`config.mk`:
```
export PLATFORM = asap7
export DESIGN_NAME = axi_lite_master
export DESIGN_NICKNAME = d
export VERILOG_FILES = /design/src/rtl/axi_lite_pkg.sv /design/src/rtl/axi_lite_master.sv
export SDC_FILE = /design/constraint.sdc
export NUM_CORES = 1
export LEC_CHECK = 0
export ABC_AREA = 1
export BUFFER_PORTS_ARGS = -buffer_cell BUFx2_ASAP7_75t_R
export CORE_MARGIN = 1.5
export CORE_UTILIZATION = 40
export CORNER = BC
export DETAILED_ROUTE_END_ITERATION = 7
export PLACE_DENSITY = 0.69
export SLEW_MARGIN = 10
export SYNTH_ARGS = -nofsm -noshare
export SYNTH_HDL_FRONTEND = slang
export SYNTH_SLANG_ARGS = --single-unit
```
`constraint.sdc`:
```
# times in ps, capacitances in fF
create_clock -name i_axi_clk -period 515 [get_ports i_axi_clk]
set_input_delay 51.5 -clock i_axi_clk [delete_from_list [all_inputs] [get_ports i_axi_clk]]
set_output_delay 51.5 -clock i_axi_clk [all_outputs]
set_load 10 [all_outputs]
```
`src/rtl/axi_lite_pkg.sv`:
```
// Shared AXI4-Lite definitions: response codes, bus widths and the initiator FSM encoding.
package axi_lite_pkg;

  localparam int DATA_W = 32;
  localparam int STRB_W = 4;

  typedef enum logic [1:0] {
    RESP_OKAY   = 2'b00,
    RESP_EXOKAY = 2'b01,
    RESP_SLVERR = 2'b10,
    RESP_DECERR = 2'b11
  } axi_resp_t;

  typedef enum logic [2:0] {
    ST_IDLE    = 3'd0,
    ST_WR_REQ  = 3'd1,
    ST_WR_RESP = 3'd2,
    ST_RD_REQ  = 3'd3,
    ST_RD_DATA = 3'd4,
    ST_RSP     = 3'd5,
    ST_HALT    = 3'd6
  } mst_state_t;

endpackage

```
`src/rtl/axi_lite_master.sv`:
```
// AXI4-Lite initiator: one-outstanding command/response port to AXI-Lite read/write channels.
// Optional handshake watchdog enabled by defining AXI_LITE_MASTER_TIMEOUT_EN.
module axi_lite_master
  import axi_lite_pkg::*;
#(
  parameter int ADDR_WIDTH     = 32,
  parameter int TIMEOUT_CYCLES = 1024
) (
  input  logic                  i_axi_clk,
  input  logic                  i_axi_rst,
  input  logic                  i_cmd_valid,
  output logic                  o_cmd_ready,
  input  logic                  i_cmd_wr,
  input  logic [ADDR_WIDTH-1:0] i_cmd_addr,
  input  logic [DATA_W-1:0]     i_cmd_wdata,
  input  logic [STRB_W-1:0]     i_cmd_wstrb,
  output logic                  o_rsp_valid,
  input  logic                  i_rsp_ready,
  output logic [DATA_W-1:0]     o_rsp_rdata,
  output logic [1:0]            o_rsp_resp,
  output logic                  o_awvalid,
  output logic [ADDR_WIDTH-1:0] o_awaddr,
  input  logic                  i_awready,
  output logic                  o_wvalid,
  input  logic                  i_wready,
  output logic [DATA_W-1:0]     o_wdata,
  output logic [STRB_W-1:0]     o_wstrb,
  input  logic                  i_bvalid,
  output logic                  o_bready,
  input  logic [1:0]            i_bresp,
  output logic                  o_arvalid,
  input  logic                  i_arready,
  output logic [ADDR_WIDTH-1:0] o_araddr,
  input  logic                  i_rvalid,
  output logic                  o_rready,
  input  logic [1:0]            i_rresp,
  input  logic [DATA_W-1:0]     i_rdata
`ifdef AXI_LITE_MASTER_TIMEOUT_EN
  ,
  output logic                  o_timeout
`endif
);

  mst_state_t            r_state;
  mst_state_t            w_next;
  logic                  r_awvalid;
  logic                  r_wvalid;
  logic                  r_arvalid;
  logic [ADDR_WIDTH-1:0] r_addr;
  logic [DATA_W-1:0]     r_wdata;
  logic [STRB_W-1:0]     r_wstrb;
  logic [DATA_W-1:0]     r_rdata;
  logic [1:0]            r_resp;
  logic                  w_accept;
  logic                  w_aw_done;
  logic                  w_w_done;
  logic                  w_tmo;
  logic                  w_tmo_fire;
  logic                  w_halt_en;

  assign w_accept  = (r_state == ST_IDLE) && i_cmd_valid;
  // A channel counts as done once its valid has dropped or it handshakes this cycle.
  assign w_aw_done = !r_awvalid || i_awready;
  assign w_w_done  = !r_wvalid  || i_wready;

  assign o_awvalid   = r_awvalid;
  assign o_wvalid    = r_wvalid;
  assign o_arvalid   = r_arvalid;
  assign o_awaddr    = r_addr;
  assign o_araddr    = r_addr;
  assign o_wdata     = r_wdata;
  assign o_wstrb     = r_wstrb;
  assign o_rsp_rdata = r_rdata;
  assign o_rsp_resp  = r_resp;

`ifdef AXI_LITE_MASTER_TIMEOUT_EN
  localparam int CNT_W = $clog2(TIMEOUT_CYCLES + 1);

  logic [CNT_W-1:0] r_cnt;
  logic             r_timeout;
  logic             w_counting;

  assign w_counting = (r_state == ST_WR_REQ) || (r_state == ST_WR_RESP) ||
                      (r_state == ST_RD_REQ) || (r_state == ST_RD_DATA);
  assign w_tmo      = w_counting && (r_cnt == CNT_W'(TIMEOUT_CYCLES - 1));
  assign w_halt_en  = r_timeout;
  assign o_timeout  = r_timeout;

  always_ff @(posedge i_axi_clk or posedge i_axi_rst) begin
    if (i_axi_rst) begin
      r_cnt     <= '0;
      r_timeout <= 1'b0;
    end else begin
      if (w_next != r_state) r_cnt <= '0;
      else if (w_counting)   r_cnt <= r_cnt + 1'b1;
      if (w_tmo_fire) r_timeout <= 1'b1;
    end
  end
`else
  assign w_tmo     = 1'b0;
  assign w_halt_en = 1'b0;
`endif

  always_ff @(posedge i_axi_clk or posedge i_axi_rst) begin
    if (i_axi_rst) r_state <= ST_IDLE;
    else           r_state <= w_next;
  end

  always_comb begin
    w_next      = r_state;
    w_tmo_fire  = 1'b0;
    o_cmd_ready = 1'b0;
    o_bready    = 1'b0;
    o_rready    = 1'b0;
    o_rsp_valid = 1'b0;
    case (r_state)
      ST_IDLE: begin
        o_cmd_ready = !i_axi_rst;
        if (i_cmd_valid) w_next = i_cmd_wr ? ST_WR_REQ : ST_RD_REQ;
      end
      ST_WR_REQ:  if (w_aw_done && w_w_done) w_next = ST_WR_RESP;
      ST_WR_RESP: begin
        o_bready = 1'b1;
        if (i_bvalid) w_next = ST_RSP;
      end
      ST_RD_REQ:  if (i_arready) w_next = ST_RD_DATA;
      ST_RD_DATA: begin
        o_rready = 1'b1;
        if (i_rvalid) w_next = ST_RSP;
      end
      ST_RSP: begin
        o_rsp_valid = 1'b1;
        if (i_rsp_ready) w_next = w_halt_en ? ST_HALT : ST_IDLE;
      end
      default: w_next = r_state;
    endcase
    // A handshake completing in the same cycle as the watchdog expiry takes priority.
    if (w_tmo && (w_next == r_state)) begin
      w_next     = ST_RSP;
      w_tmo_fire = 1'b1;
    end
  end

  always_ff @(posedge i_axi_clk or posedge i_axi_rst) begin
    if (i_axi_rst) begin
      r_awvalid <= 1'b0;
      r_wvalid  <= 1'b0;
      r_arvalid <= 1'b0;
      r_addr    <= '0;
      r_wdata   <= '0;
      r_wstrb   <= '0;
      r_rdata   <= '0;
      r_resp    <= RESP_OKAY;
    end else begin
      if (w_accept) begin
        r_addr    <= i_cmd_addr;
        r_wdata   <= i_cmd_wdata;
        r_wstrb   <= i_cmd_wstrb;
        r_awvalid <= i_cmd_wr;
        r_wvalid  <= i_cmd_wr;
        r_arvalid <= !i_cmd_wr;
      end else begin
        // Valids stay up until their own handshake, even after a watchdog expiry.
        if (i_awready) r_awvalid <= 1'b0;
        if (i_wready)  r_wvalid  <= 1'b0;
        if (i_arready) r_arvalid <= 1'b0;
      end
      if (w_tmo_fire) begin
        r_rdata <= '0;
        r_resp  <= RESP_DECERR;
      end else if ((r_state == ST_WR_RESP) && i_bvalid) begin
        r_rdata <= '0;
        r_resp  <= i_bresp;
      end else if ((r_state == ST_RD_DATA) && i_rvalid) begin
        r_rdata <= i_rdata;
        r_resp  <= i_rresp;
      end
    end
  end

endmodule

```
==> impl_results.md, run 1 <==
* Outcome: completed
* Net switching power at 0.00119 W
* Sequential cell area at 40.9 um2
* Die Width at 16.8 um
* Final count of pins violating max slew at 0
* Overflow left after global routing at 0
* Simple-gate share of the synthesized area at 14.5%
* Number of gates resized after CTS at 0
* Core box area at 185 um2
* Critical path class: reg2out
* Final net count at 972
* Initial Util at 41.0%
* Fin crit period at 360 ps
* Final routed DRC violation total at 0
* GP Congestion at 0.545
* Pwr dens at 21400 mW/mm2
* Fillers at 1058
* Share of power burned in registers at 27.4%
* H-tree Lvls at 3
* I/O pins at 255
* Critical path launch point type: register
* Compound-Gate Fraction of Synth Area at 16.0%
* Initial drt markers at 154
* Fin. Hold Viols at 0
* TNS Setup at 0 ps
* Ys flop type: DFFASRHQNx1
* Post-Syn Area per Cell at 0.139 um2
* Main area contributors after synthesis: DFFASRHQNx1, AND3x1, AO21x1
* Cell with the most instances after synthesis: INVx1
* Clock Latency Late Sink at 50 ps
* Inst Count DP at 947
* Hold Crit Class: in2reg
* DRT M2 WL at 683 um
* R2R depth at 6
* Yosys reg bits at 108
* Leading area contributor after synthesis: DFFASRHQNx1
* Critical path data arrival time at 308 ps
* Layout area overhead at 30.1%
* DIE HEIGHT at 16.8 um
* Drt wl/cell at 1.98 um
* Combinational family with the most area after synthesis: compound AO/OA/AOI/OAI gates
* WP data required at 464 ps
* DR vias/cell at 6.05
* Leakage at 41.5 nW
* Worst setup margin at 155 ps
* Largest net degree at the start of global routing at 71
* Synthesized cell area at 75.9 um2
* Tot Pwr at 0.00211 W
* Worst Hold End: o_rsp_rdata[4]
* Part of the power in the clock network at 8.0%
* Internal power at 0.000918 W
* Asr flop ratio synth at 100%
* Hold buffers post-CTS at 0
* Tcrit/Tclk final at 69.9%
* Maximum vdd drop at 5.83 mV
* Comb power frac at 64.5%
* GRT Util Overall at 8.04%
* Via count at 5822
* Most frequent cells after synthesis: INVx1, DFFASRHQNx1, AND3x1
* Root buf cell: BUFx4
* Post-synthesis xor/xnor area fraction at 0%
* Vias in the first global route at 5371
* Yosys cell types at 23
* Post-Layout Cell Count at 963
* CTS tree: built
* RSZ-0062 raised after global routing: false
* Drt first pass iters at 2
* Cells after synthesis at 545
* Sw frac at 56.5%
* Detail Route M4 WL at 261 um
* Critical path peak fanout at 60
* Min-delay src: i_rdata[4]
* # rows at 50
* Max Clk Rate at 2780 MHz
* Max Cap Viol at 0
* Worst r2r src: r_state[0]
* Die footprint at 281 um2
* Yosys warns at 1
* Top-area cell type share of the netlist area at 53.9%
* Hpwl dp at 1.49 mm
* Post-synthesis adder-cell area fraction at 0%
* Crit end category: primary output
* Post-CTS setup buffer count at 0
* Worst reg2reg setup slack at 199 ps
* Measured slew at the worst slew-check pin at 176 ps
* Total wire length at 1.91 mm
* Number of clock sinks at 108
* Inserted Diodes at 0
* Reg clk slew, reported paths at 25 ps
* Post-synthesis sequential area ratio at 53.9%
* Worst hold slack at 8.30 ps
* Final setup viols at 0
* M3 wire len at 804 um
* Worst rel slew slack at 44.9%
* Area occupied by multi-input gates at 23.1 um2
* Dpl ws at 193 ps
* CTS Buf Count at 9
* Bufs on Longest Clock Path at 2
* Port bufs at 254
* WHS Path Cells at 3
* Reg-to-reg endpoint: o_rsp_resp[0]
* First-pass GRT wire length at 2.88 mm
* Final ANT Viol Nets at 0
* Clk_skew at 4.34 ps
* Fraction of layout cells with a size suffix above 1 at 33.4%
==> worst max path at each step <==
stage / start / end / slack, ps / depth (start not counted)
floorplan: i_axi_rst / o_cmd_ready / 121 / 2
global placement: r_state[0] / o_rsp_resp[0] / 199 / 6
detailed placement: r_state[0] / o_rsp_resp[0] / 193 / 6
CTS: r_state[2] / o_cmd_ready / 147 / 5
global route: r_state[2] / o_cmd_ready / 137 / 5
finish: r_state[2] / o_cmd_ready / 155 / 5
==> worst max-delay path: stages, from the launching register on <==
cell	delay, ps
DFFASRHQNx1	80
INVx2	32
NOR2x2	30
BUFx3	39
AND2x2	35
BUFx2	26
==> flip-flops by register name, summed over array words and instances (netlist names) <==
register / flops
o_araddr: 32
o_rsp_rdata: 32
o_wdata: 32
o_wstrb: 4
r_state: 3
o_rsp_resp: 2
o_arvalid: 1
o_awvalid: 1
o_wvalid: 1
==> per-layer routing <==
metal  global-route usage [%]  part of all wire (%)  vias to the layer above
M1                          -                     -                     2178
M2                       17.0                    36                     3035
M3                       13.8                    42                      454
M4                       5.01                    14                      155
M5                       4.28                   8.2                        0
M6                          0                     0                        0
M7                          0                     0                        -
==> final cells by class <==
cell class / count / area share, %
Sequential cell: 108 / 41.5
Tie cell: 108 / 4.78
Multi-Input combinational cell: 228 / 23.4
Timing Repair Buffer: 258 / 19.2
Clock inverter: 6 / 0.561
Inverter: 145 / 6.53
Clock buffer: 10 / 1.11
Tap cell: 100 / 2.95
==> placed cells by master (no fill, tap or decap) <==
cell type    netlist  routed
AND2x2             1       1
AND3x1            75      75
AO21x1            72      72
AOI21x1            2       2
BUFx2             57     254
BUFx3              0       3
BUFx4              0       9
BUFx6f             2       1
BUFx8              0       1
DFFASRHQNx1      108     108
INVx1            142     141
INVx2              2       3
INVx3              0       1
INVx4              0       2
INVx5              1       4
NAND2x1            9       9
NAND2x2            5       5
NAND3x1            6       6
NOR2x1            11      11
NOR2x2             3       3
NOR3x1             2       2
OA21x2             1       1
OAI21x1            7       7
OAI22x1           32      32
OR3x1              2       2
TIEHIx1            1     108
==> power by group through the flow <==
stage | combinational, W | clock (W) | sequential [W]
2_1_floorplan | 0.00117 | 0 | 0.000569
3_3_place_gp | 0.00136 | 0 | 0.000588
3_5_place_dp | 0.00137 | 0 | 0.000590
4_1_cts | 0.00137 | 0.000173 | 0.000581
5_1_grt | 0.00140 | 0.000181 | 0.000588
6_report | 0.00136 | 0.000170 | 0.000580
==> metrics by stage <==
step | util, % | area [um2]
3_3_place_gp | 52.4 | 97.1
5_1_grt | 53.3 | 98.7
2_1_floorplan | - | 80.6
3_5_place_dp | 52.4 | 97.1
4_1_cts | 53.3 | 98.7
6_report | 53.3 | 98.7
==> cell families (layout without fill, tap and decap cells) <==
kind of cell           Yosys count  in the layout
AO/OA/AOI/OAI                  114            114
buffers and inverters          208            419
flip-flops                     108            108
other                            1            108
AND/OR/NAND/NOR                114            114
(Power assumes the default switching activity.)
==> inputs of run 2 (changes only) <==
Clock period 515 ps to 350 ps, I/O delays scaled along.
==> impl_results.md, run 2 (synthesis gave the netlist of run 1 again) <==
* Worst Hold End: o_wdata[18]
* Final routed DRC violation total at 0 (unchanged)
* Core box area at 185 um2 (unchanged)
* Total wire length at 1.93 mm (+1.3%)
* R2R depth at 5 (-1)
* H-tree Lvls at 3 (unchanged)
* Critical path cell sequence: INVx2 -> NOR2x2 -> AND2x2 -> BUFx2
* I/O pins at 255 (unchanged)
* Largest net degree at the start of global routing at 109 (+54%)
* Number of clock sinks at 108 (unchanged)
* Reg-to-reg endpoint: o_awvalid
* # rows at 50 (unchanged)
* DIE HEIGHT at 16.8 um (unchanged)
* Worst r2r src: r_state[2]
* Slowest cell on crit path: DFFASRHQNx1
* Via count at 5974 (+2.6%)
* Leakage at 44.1 nW (+6.4%)
* Layout area overhead at 35.2%
* GP Congestion at 0.560 (+2.7%)
* Post-CTS setup buffer count at 0 (unchanged)
* WP data required at 315 ps (-149 ps)
* Delay-heaviest family, CP: flip-flops
* DR vias/cell at 5.91 (-2.2%)
* Hold buffers post-CTS at 33 (+33)
* Port bufs at 254 (unchanged)
* Tot Pwr at 0.00316 W (+50%)
* Die Width at 16.8 um (unchanged)
* Min-delay src: i_cmd_wdata[18]
* CTS Buf Count at 9 (unchanged)
* Vias in the first global route at 5646 (+5.1%)
* Initial Util at 41.0% (unchanged)
* Worst rel slew slack at 49.5% (+4.6 points)
* Hpwl dp at 1.46 mm (-1.6%)
* Worst hold slack at 2.55 ps (-5.75 ps)
* RSZ-0062 raised after global routing: false
* Final net count at 1019 (+4.8%)
* Bufs on Longest Clock Path at 2 (unchanged)
* First-pass GRT wire length at 2.99 mm (+4.0%)
* GRT Util Overall at 8.29% (+0.26 points)
* Measured slew at the worst slew-check pin at 162 ps (-14.6 ps)
* Most frequent cells in the layout: BUFx2, INVx1, DFFASRHQNx1, TIEHIx1, AND3x1
* Root buf cell: BUFx4
* Worst reg2reg setup slack at 81 ps (-118 ps)
* Drt wl/cell at 1.91 um (-3.4%)
* Drt first pass iters at 2 (unchanged)
* Crit-path max cell delay at 79 ps (about the same)
* Tcrit/Tclk final at 84.6%
* Outcome: completed
* Final count of pins violating max slew at 0 (unchanged)
* WHS Path Cells at 3 (unchanged)
* Core Util, Final at 55.4% (+2.1 points)
* Final setup viols at 0 (unchanged)
* Pwr dens at 30800 mW/mm2 (+44%)
* Fraction of layout cells with a size suffix above 1 at 36.8% (+3.4 points)
* Maximum vdd drop at 9.10 mV (+56%)
* Critical path launch point type: register
* CTS tree: built
* Most common cell after layout, fill and taps aside: BUFx2
* Initial drt markers at 122 (-21%)
* Overflow left after global routing at 0 (unchanged)
* Crit end category: primary output
* Worst setup margin at 53.9 ps (-101 ps)
* TNS Setup at 0 ps (unchanged)
* Clock Latency Late Sink at 49 ps (about the same)
* Fin crit period at 296 ps
* Hold Crit Class: in2reg
* M2 global-route usage at 18.0% (+1.0 points)
* Dpl ws at 89.7 ps (-104 ps)
* Critical path peak fanout at 28 (-53%)
* M3 usage at 14.3% (+0.54 points)
* Inserted Diodes at 0 (unchanged)
* M4 Use GR at 5.33% (+0.32 points)
* Number of gates resized after CTS at 0 (unchanged)
* Die footprint at 281 um2 (unchanged)
* GR peak layer: M2
* Buffers plus inverters on the worst setup path at 2 (-1)
* Fin. Hold Viols at 0 (unchanged)
* Critical path class: reg2out
* Max Cap Viol at 0 (unchanged)
* Max Clk Rate at 3380 MHz
* Final ANT Viol Nets at 0 (unchanged)
* Clk_skew at 3.41 ps (-0.931 ps)
* Critical path data arrival time at 261 ps (-47 ps)
* Reg clk slew, reported paths at 24 ps (about the same)
-- run 2: cell types whose count changed in the layout (fill, tap and decap cells not counted), sizes merged --
cell / change
INV: -3
BUF: +50
-- run 2: area by class of cell --
type | instances | area (um2)
fillers | 998 | 82.5
flip-flops and latches | 108 | 40.9
clock inverters | 3 | 0.306
well taps | 100 | 2.92
inverters | 145 | 6.44
repair buffers | 305 | 22.4
tie cells | 108 | 4.72
clock buffers | 13 | 1.74
multi-input cells | 228 | 23.1
-- run 2: routing by layer --
metal / wire [um] / vias up
M1: - / 2272
M2: 705 / 3090
M3: 810 / 461
M4: 277 / 151
M5: 138 / 0
M6: 0 / 0
M7: 0 / -
-- run 2: worst max-delay path by stage --
stage               slack, ps      endpoint  cells past startpoint        from
floorplan                 114   o_cmd_ready                      2   i_axi_rst
global placement           92  o_araddr[14]                      5  r_state[2]
detailed placement         90  o_araddr[24]                      5  r_state[2]
CTS                        48   o_cmd_ready                      4  r_state[2]
global route               42   o_cmd_ready                      4  r_state[2]
finish                     54   o_cmd_ready                      4  r_state[2]
-- run 2: where the power goes --
group | switching, W | internal (W) | total [W]
clock | 0.000158 | 0.000133 | 0.000291
sequential | 0.000119 | 0.000733 | 0.000851
combinational | 0.00148 | 0.000538 | 0.00202
-- run 2: tightest hold or removal path, stage by stage --
cell    delay, ps
BUFx2          10
AND3x1         10
AO21x1         12
-- run 2: through the flow --
stage / instances / instance area (um2)
after global routing: 1010 / 103
after floorplan: 652 / 80.6
after global placement: 949 / 97.3
after detailed placement: 949 / 97.3
after CTS: 998 / 102
final: 1010 / 103
==> inputs of run 3 (changes only) <==
Settings changed: ABC_AREA 1 to 0, PLACE_DENSITY 0.69 to 0.7.
Clock period 350 ps to 300 ps, I/O delays scaled along.
==> impl_results.md, run 3 <==
* Worst setup margin at 51.7 ps (-2.11 ps)
* R2R depth at 5 (unchanged)
* Clock Latency Late Sink at 49 ps (about the same)
* Post-CTS setup buffer count at 0 (unchanged)
* WHS Path Cells at 3 (unchanged)
* Total wire length at 1.87 mm (-3.2%)
* # rows at 49 (-2.0%)
* Core box area at 176 um2 (-4.7%)
* Critical path data arrival time at 284 ps (+23 ps)
* H-tree Lvls at 3 (unchanged)
* Worst reg2reg setup slack at 52 ps (-30 ps)
* GRT Util Overall at 8.10% (-0.19 points)
* Dpl ws at 59.6 ps (-30.1 ps)
* Yosys warns at 1 (unchanged)
* Worst Hold End: o_araddr[9]
* Synthesized cell area at 71.7 um2 (-5.6%)
* Drt wl/cell at 1.90 um (-0.70%)
* Sw frac at 52.6% (-3.0 points)
* Cell with the most instances after synthesis: DFFASRHQNx1
* Worst r2r src: r_state[1]
* First-pass GRT wire length at 2.76 mm (-7.7%)
* Port bufs at 254 (unchanged)
* Main area contributors after synthesis: DFFASRHQNx1, OA21x2, OR2x2
* Pwr dens at 37500 mW/mm2 (+22%)
* I/O pins at 255 (unchanged)
* Largest net degree at the start of global routing at 109 (unchanged)
* Min-delay src: i_cmd_addr[9]
* Critical path peak fanout at 35 (+25%)
* Core Util, Final at 57.5% (+2.0 points)
* Final count of pins violating max slew at 0 (unchanged)
* Fin crit period at 248 ps
* Most frequent cells in the layout: BUFx2, DFFASRHQNx1, TIEHIx1
* Root buf cell: BUFx4
* Vias in the first global route at 5145 (-8.9%)
* WP data required at 336 ps (+21 ps)
* Bufs on Longest Clock Path at 2 (unchanged)
* Fin. Hold Viols at 0 (unchanged)
* Maximum vdd drop at 7.09 mV (-22%)
* Initial Util at 40.6% (-0.38 points)
* Inserted Diodes at 0 (unchanged)
* Measured slew at the worst slew-check pin at 216 ps (+54.4 ps)
* Reg-to-reg endpoint: o_rsp_rdata[17]
* Drt first pass iters at 4 (+2)
* Hpwl dp at 1.34 mm (-8.8%)
* Hold Crit Class: in2reg
* DIE HEIGHT at 16.4 um (-2.3%)
* Final ANT Viol Nets at 0 (unchanged)
* Detail Route M4 WL at 302 um (+9.0%)
* Via count at 5804 (-2.8%)
* Post-synthesis sequential area ratio at 57.1% (+3.2 points)
* Worst hold slack at 2.83 ps (+0.276 ps)
* Cells after synthesis at 481 (-12%)
* Most common cell after layout, fill and taps aside: BUFx2
* Final net count at 996 (-2.3%)
* M3 wire len at 739 um (-8.8%)
* Critical path launch point type: register
* Max Cap Viol at 0 (unchanged)
* Top-area cell type share of the netlist area at 57.1% (+3.2 points)
* Die footprint at 268 um2 (-4.6%)
* Final routed DRC violation total at 0 (unchanged)
* Die Width at 16.4 um (-2.3%)
* Overflow left after global routing at 0 (unchanged)
* CTS tree: built
* Outcome: completed
* Internal power at 0.00180 W (+28%)
* DR vias/cell at 5.89 (-0.38%)
* Yosys reg bits at 108 (unchanged)
* Reg clk slew, reported paths at 23 ps (about the same)
* Yosys cell types at 27 (+17%)
* Comb power frac at 65.5% (+1.6 points)
* GP Congestion at 0.555 (-0.98%)
* Fraction of layout cells with a size suffix above 1 at 60.4% (+24 points)
* Final setup viols at 0 (unchanged)
* Most frequent cells after synthesis: DFFASRHQNx1, INVx1, OA21x2
* Net switching power at 0.00200 W (+14%)
* Layout area overhead at 41.5%
* Initial drt markers at 230 (+89%)
* Clk_skew at 3.41 ps (+0.00720 ps)
* Tcrit/Tclk final at 82.8%
* Worst rel slew slack at 32.5% (-17 points)
* Critical path class: reg2reg
* Leading area contributor after synthesis: DFFASRHQNx1
* Tot Pwr at 0.00380 W (+20%)
* Number of clock sinks at 108 (unchanged)
* Post-Syn Area per Cell at 0.149 um2 (+7.0%)
* Share of power burned in registers at 26.9% (about the same)
* Crit end category: register
* Part of the power in the clock network at 7.6% (-1.6 points)
* Leakage at 49.3 nW (+12%)
* TNS Setup at 0 ps (unchanged)
* CTS Buf Count at 9 (unchanged)
* Max Clk Rate at 4030 MHz
* Ys flop type: DFFASRHQNx1
* Asr flop ratio synth at 100% (unchanged)
* RSZ-0062 raised after global routing: false
* DRT M2 WL at 711 um (+0.85%)
[run 3: cell types whose count changed after synthesis, sizes merged, moves of 3 or more]
cell / delta
NOR2: -11
AO21: -64
AND3: -69
NAND3: -6
AND2: +3
NAND2: -11
INV: -36
OR2: +69
BUF: -6
OA21: +69
OAI22: -31
AO32: +34
OAI21: -7
[run 3: what timing repair did]
item,4_1_cts,5_1_grt
hold endpoints to repair,37,55
resized for setup,0,0
hold buffers,37,45
[run 3: per-stage QoR]
step           cells  area, um2
2_1_floorplan    588       76.4
3_3_place_gp     886       93.5
3_5_place_dp     886       93.5
4_1_cts          939       97.8
5_1_grt          985        101
6_report         985        101
[run 3: how the worst max path moves through the flow]
| stage | start | end | slack, ps | depth (start not counted) |
|---|---|---|---|---|
| after global routing | r_state[1] | o_rsp_rdata[17] | 42 | 5 |
| after global placement | r_state[1] | o_rsp_rdata[3] | 62 | 5 |
| after CTS | r_state[1] | o_rsp_rdata[17] | 55 | 5 |
| final | r_state[1] | o_rsp_rdata[17] | 52 | 5 |
| after floorplan | i_axi_rst | o_cmd_ready | 76 | 2 |
| after detailed placement | r_state[1] | o_rsp_rdata[1] | 60 | 5 |
[run 3: kinds of logic (layout without fill, tap and decap cells)]
logic type / count (synthesis) / count (layout) / synth area share, %
buffers and inverters: 166 / 465 / 13.2
other: 1 / 108 / 0.0610
DFF: 108 / 108 / 57.1
and+or+nand+nor: 89 / 89 / 11.4
AOI/OAI and AO/OA: 116 / 116 / 17.9
xor gates and xnor gates: 1 / 1 / 0.224
[run 3: area by class of cell]
class	instances	area (um2)
clock buffer	13	1.37
sequential	108	40.9
inverter	109	4.84
tie	108	4.72
timing repair buffer	340	25.3
fill	932	75.0
tap	98	2.86
clock inverter	3	0.248
multi-input combinational	206	21.2
[run 3: power groups by stage]
stage / Combinational [W] / Sequential, W / Clock [W]
floorplan: 0.00208 / 0.00103 / 0
global route: 0.00256 / 0.00104 / 0.000310
global placement: 0.00246 / 0.00104 / 0
detailed placement: 0.00246 / 0.00104 / 0
finish: 0.00249 / 0.00102 / 0.000290
CTS: 0.00248 / 0.00102 / 0.000295
[run 3: routing by layer]
layer / track usage, % / share of wire [%]
M2: 19.1 / 38
M5: 3.59 / 6.3
M6: 0 / 0
M3: 12.8 / 39
M7: 0 / 0
M4: 5.13 / 16
[run 3: critical path, stage by stage (launching register included)]
cell and delay [ps]:
DFFASRHQNx1 70, AND3x4 44, AND2x4 24, AOI21x1 36, BUFx6f 28, AO32x2 23
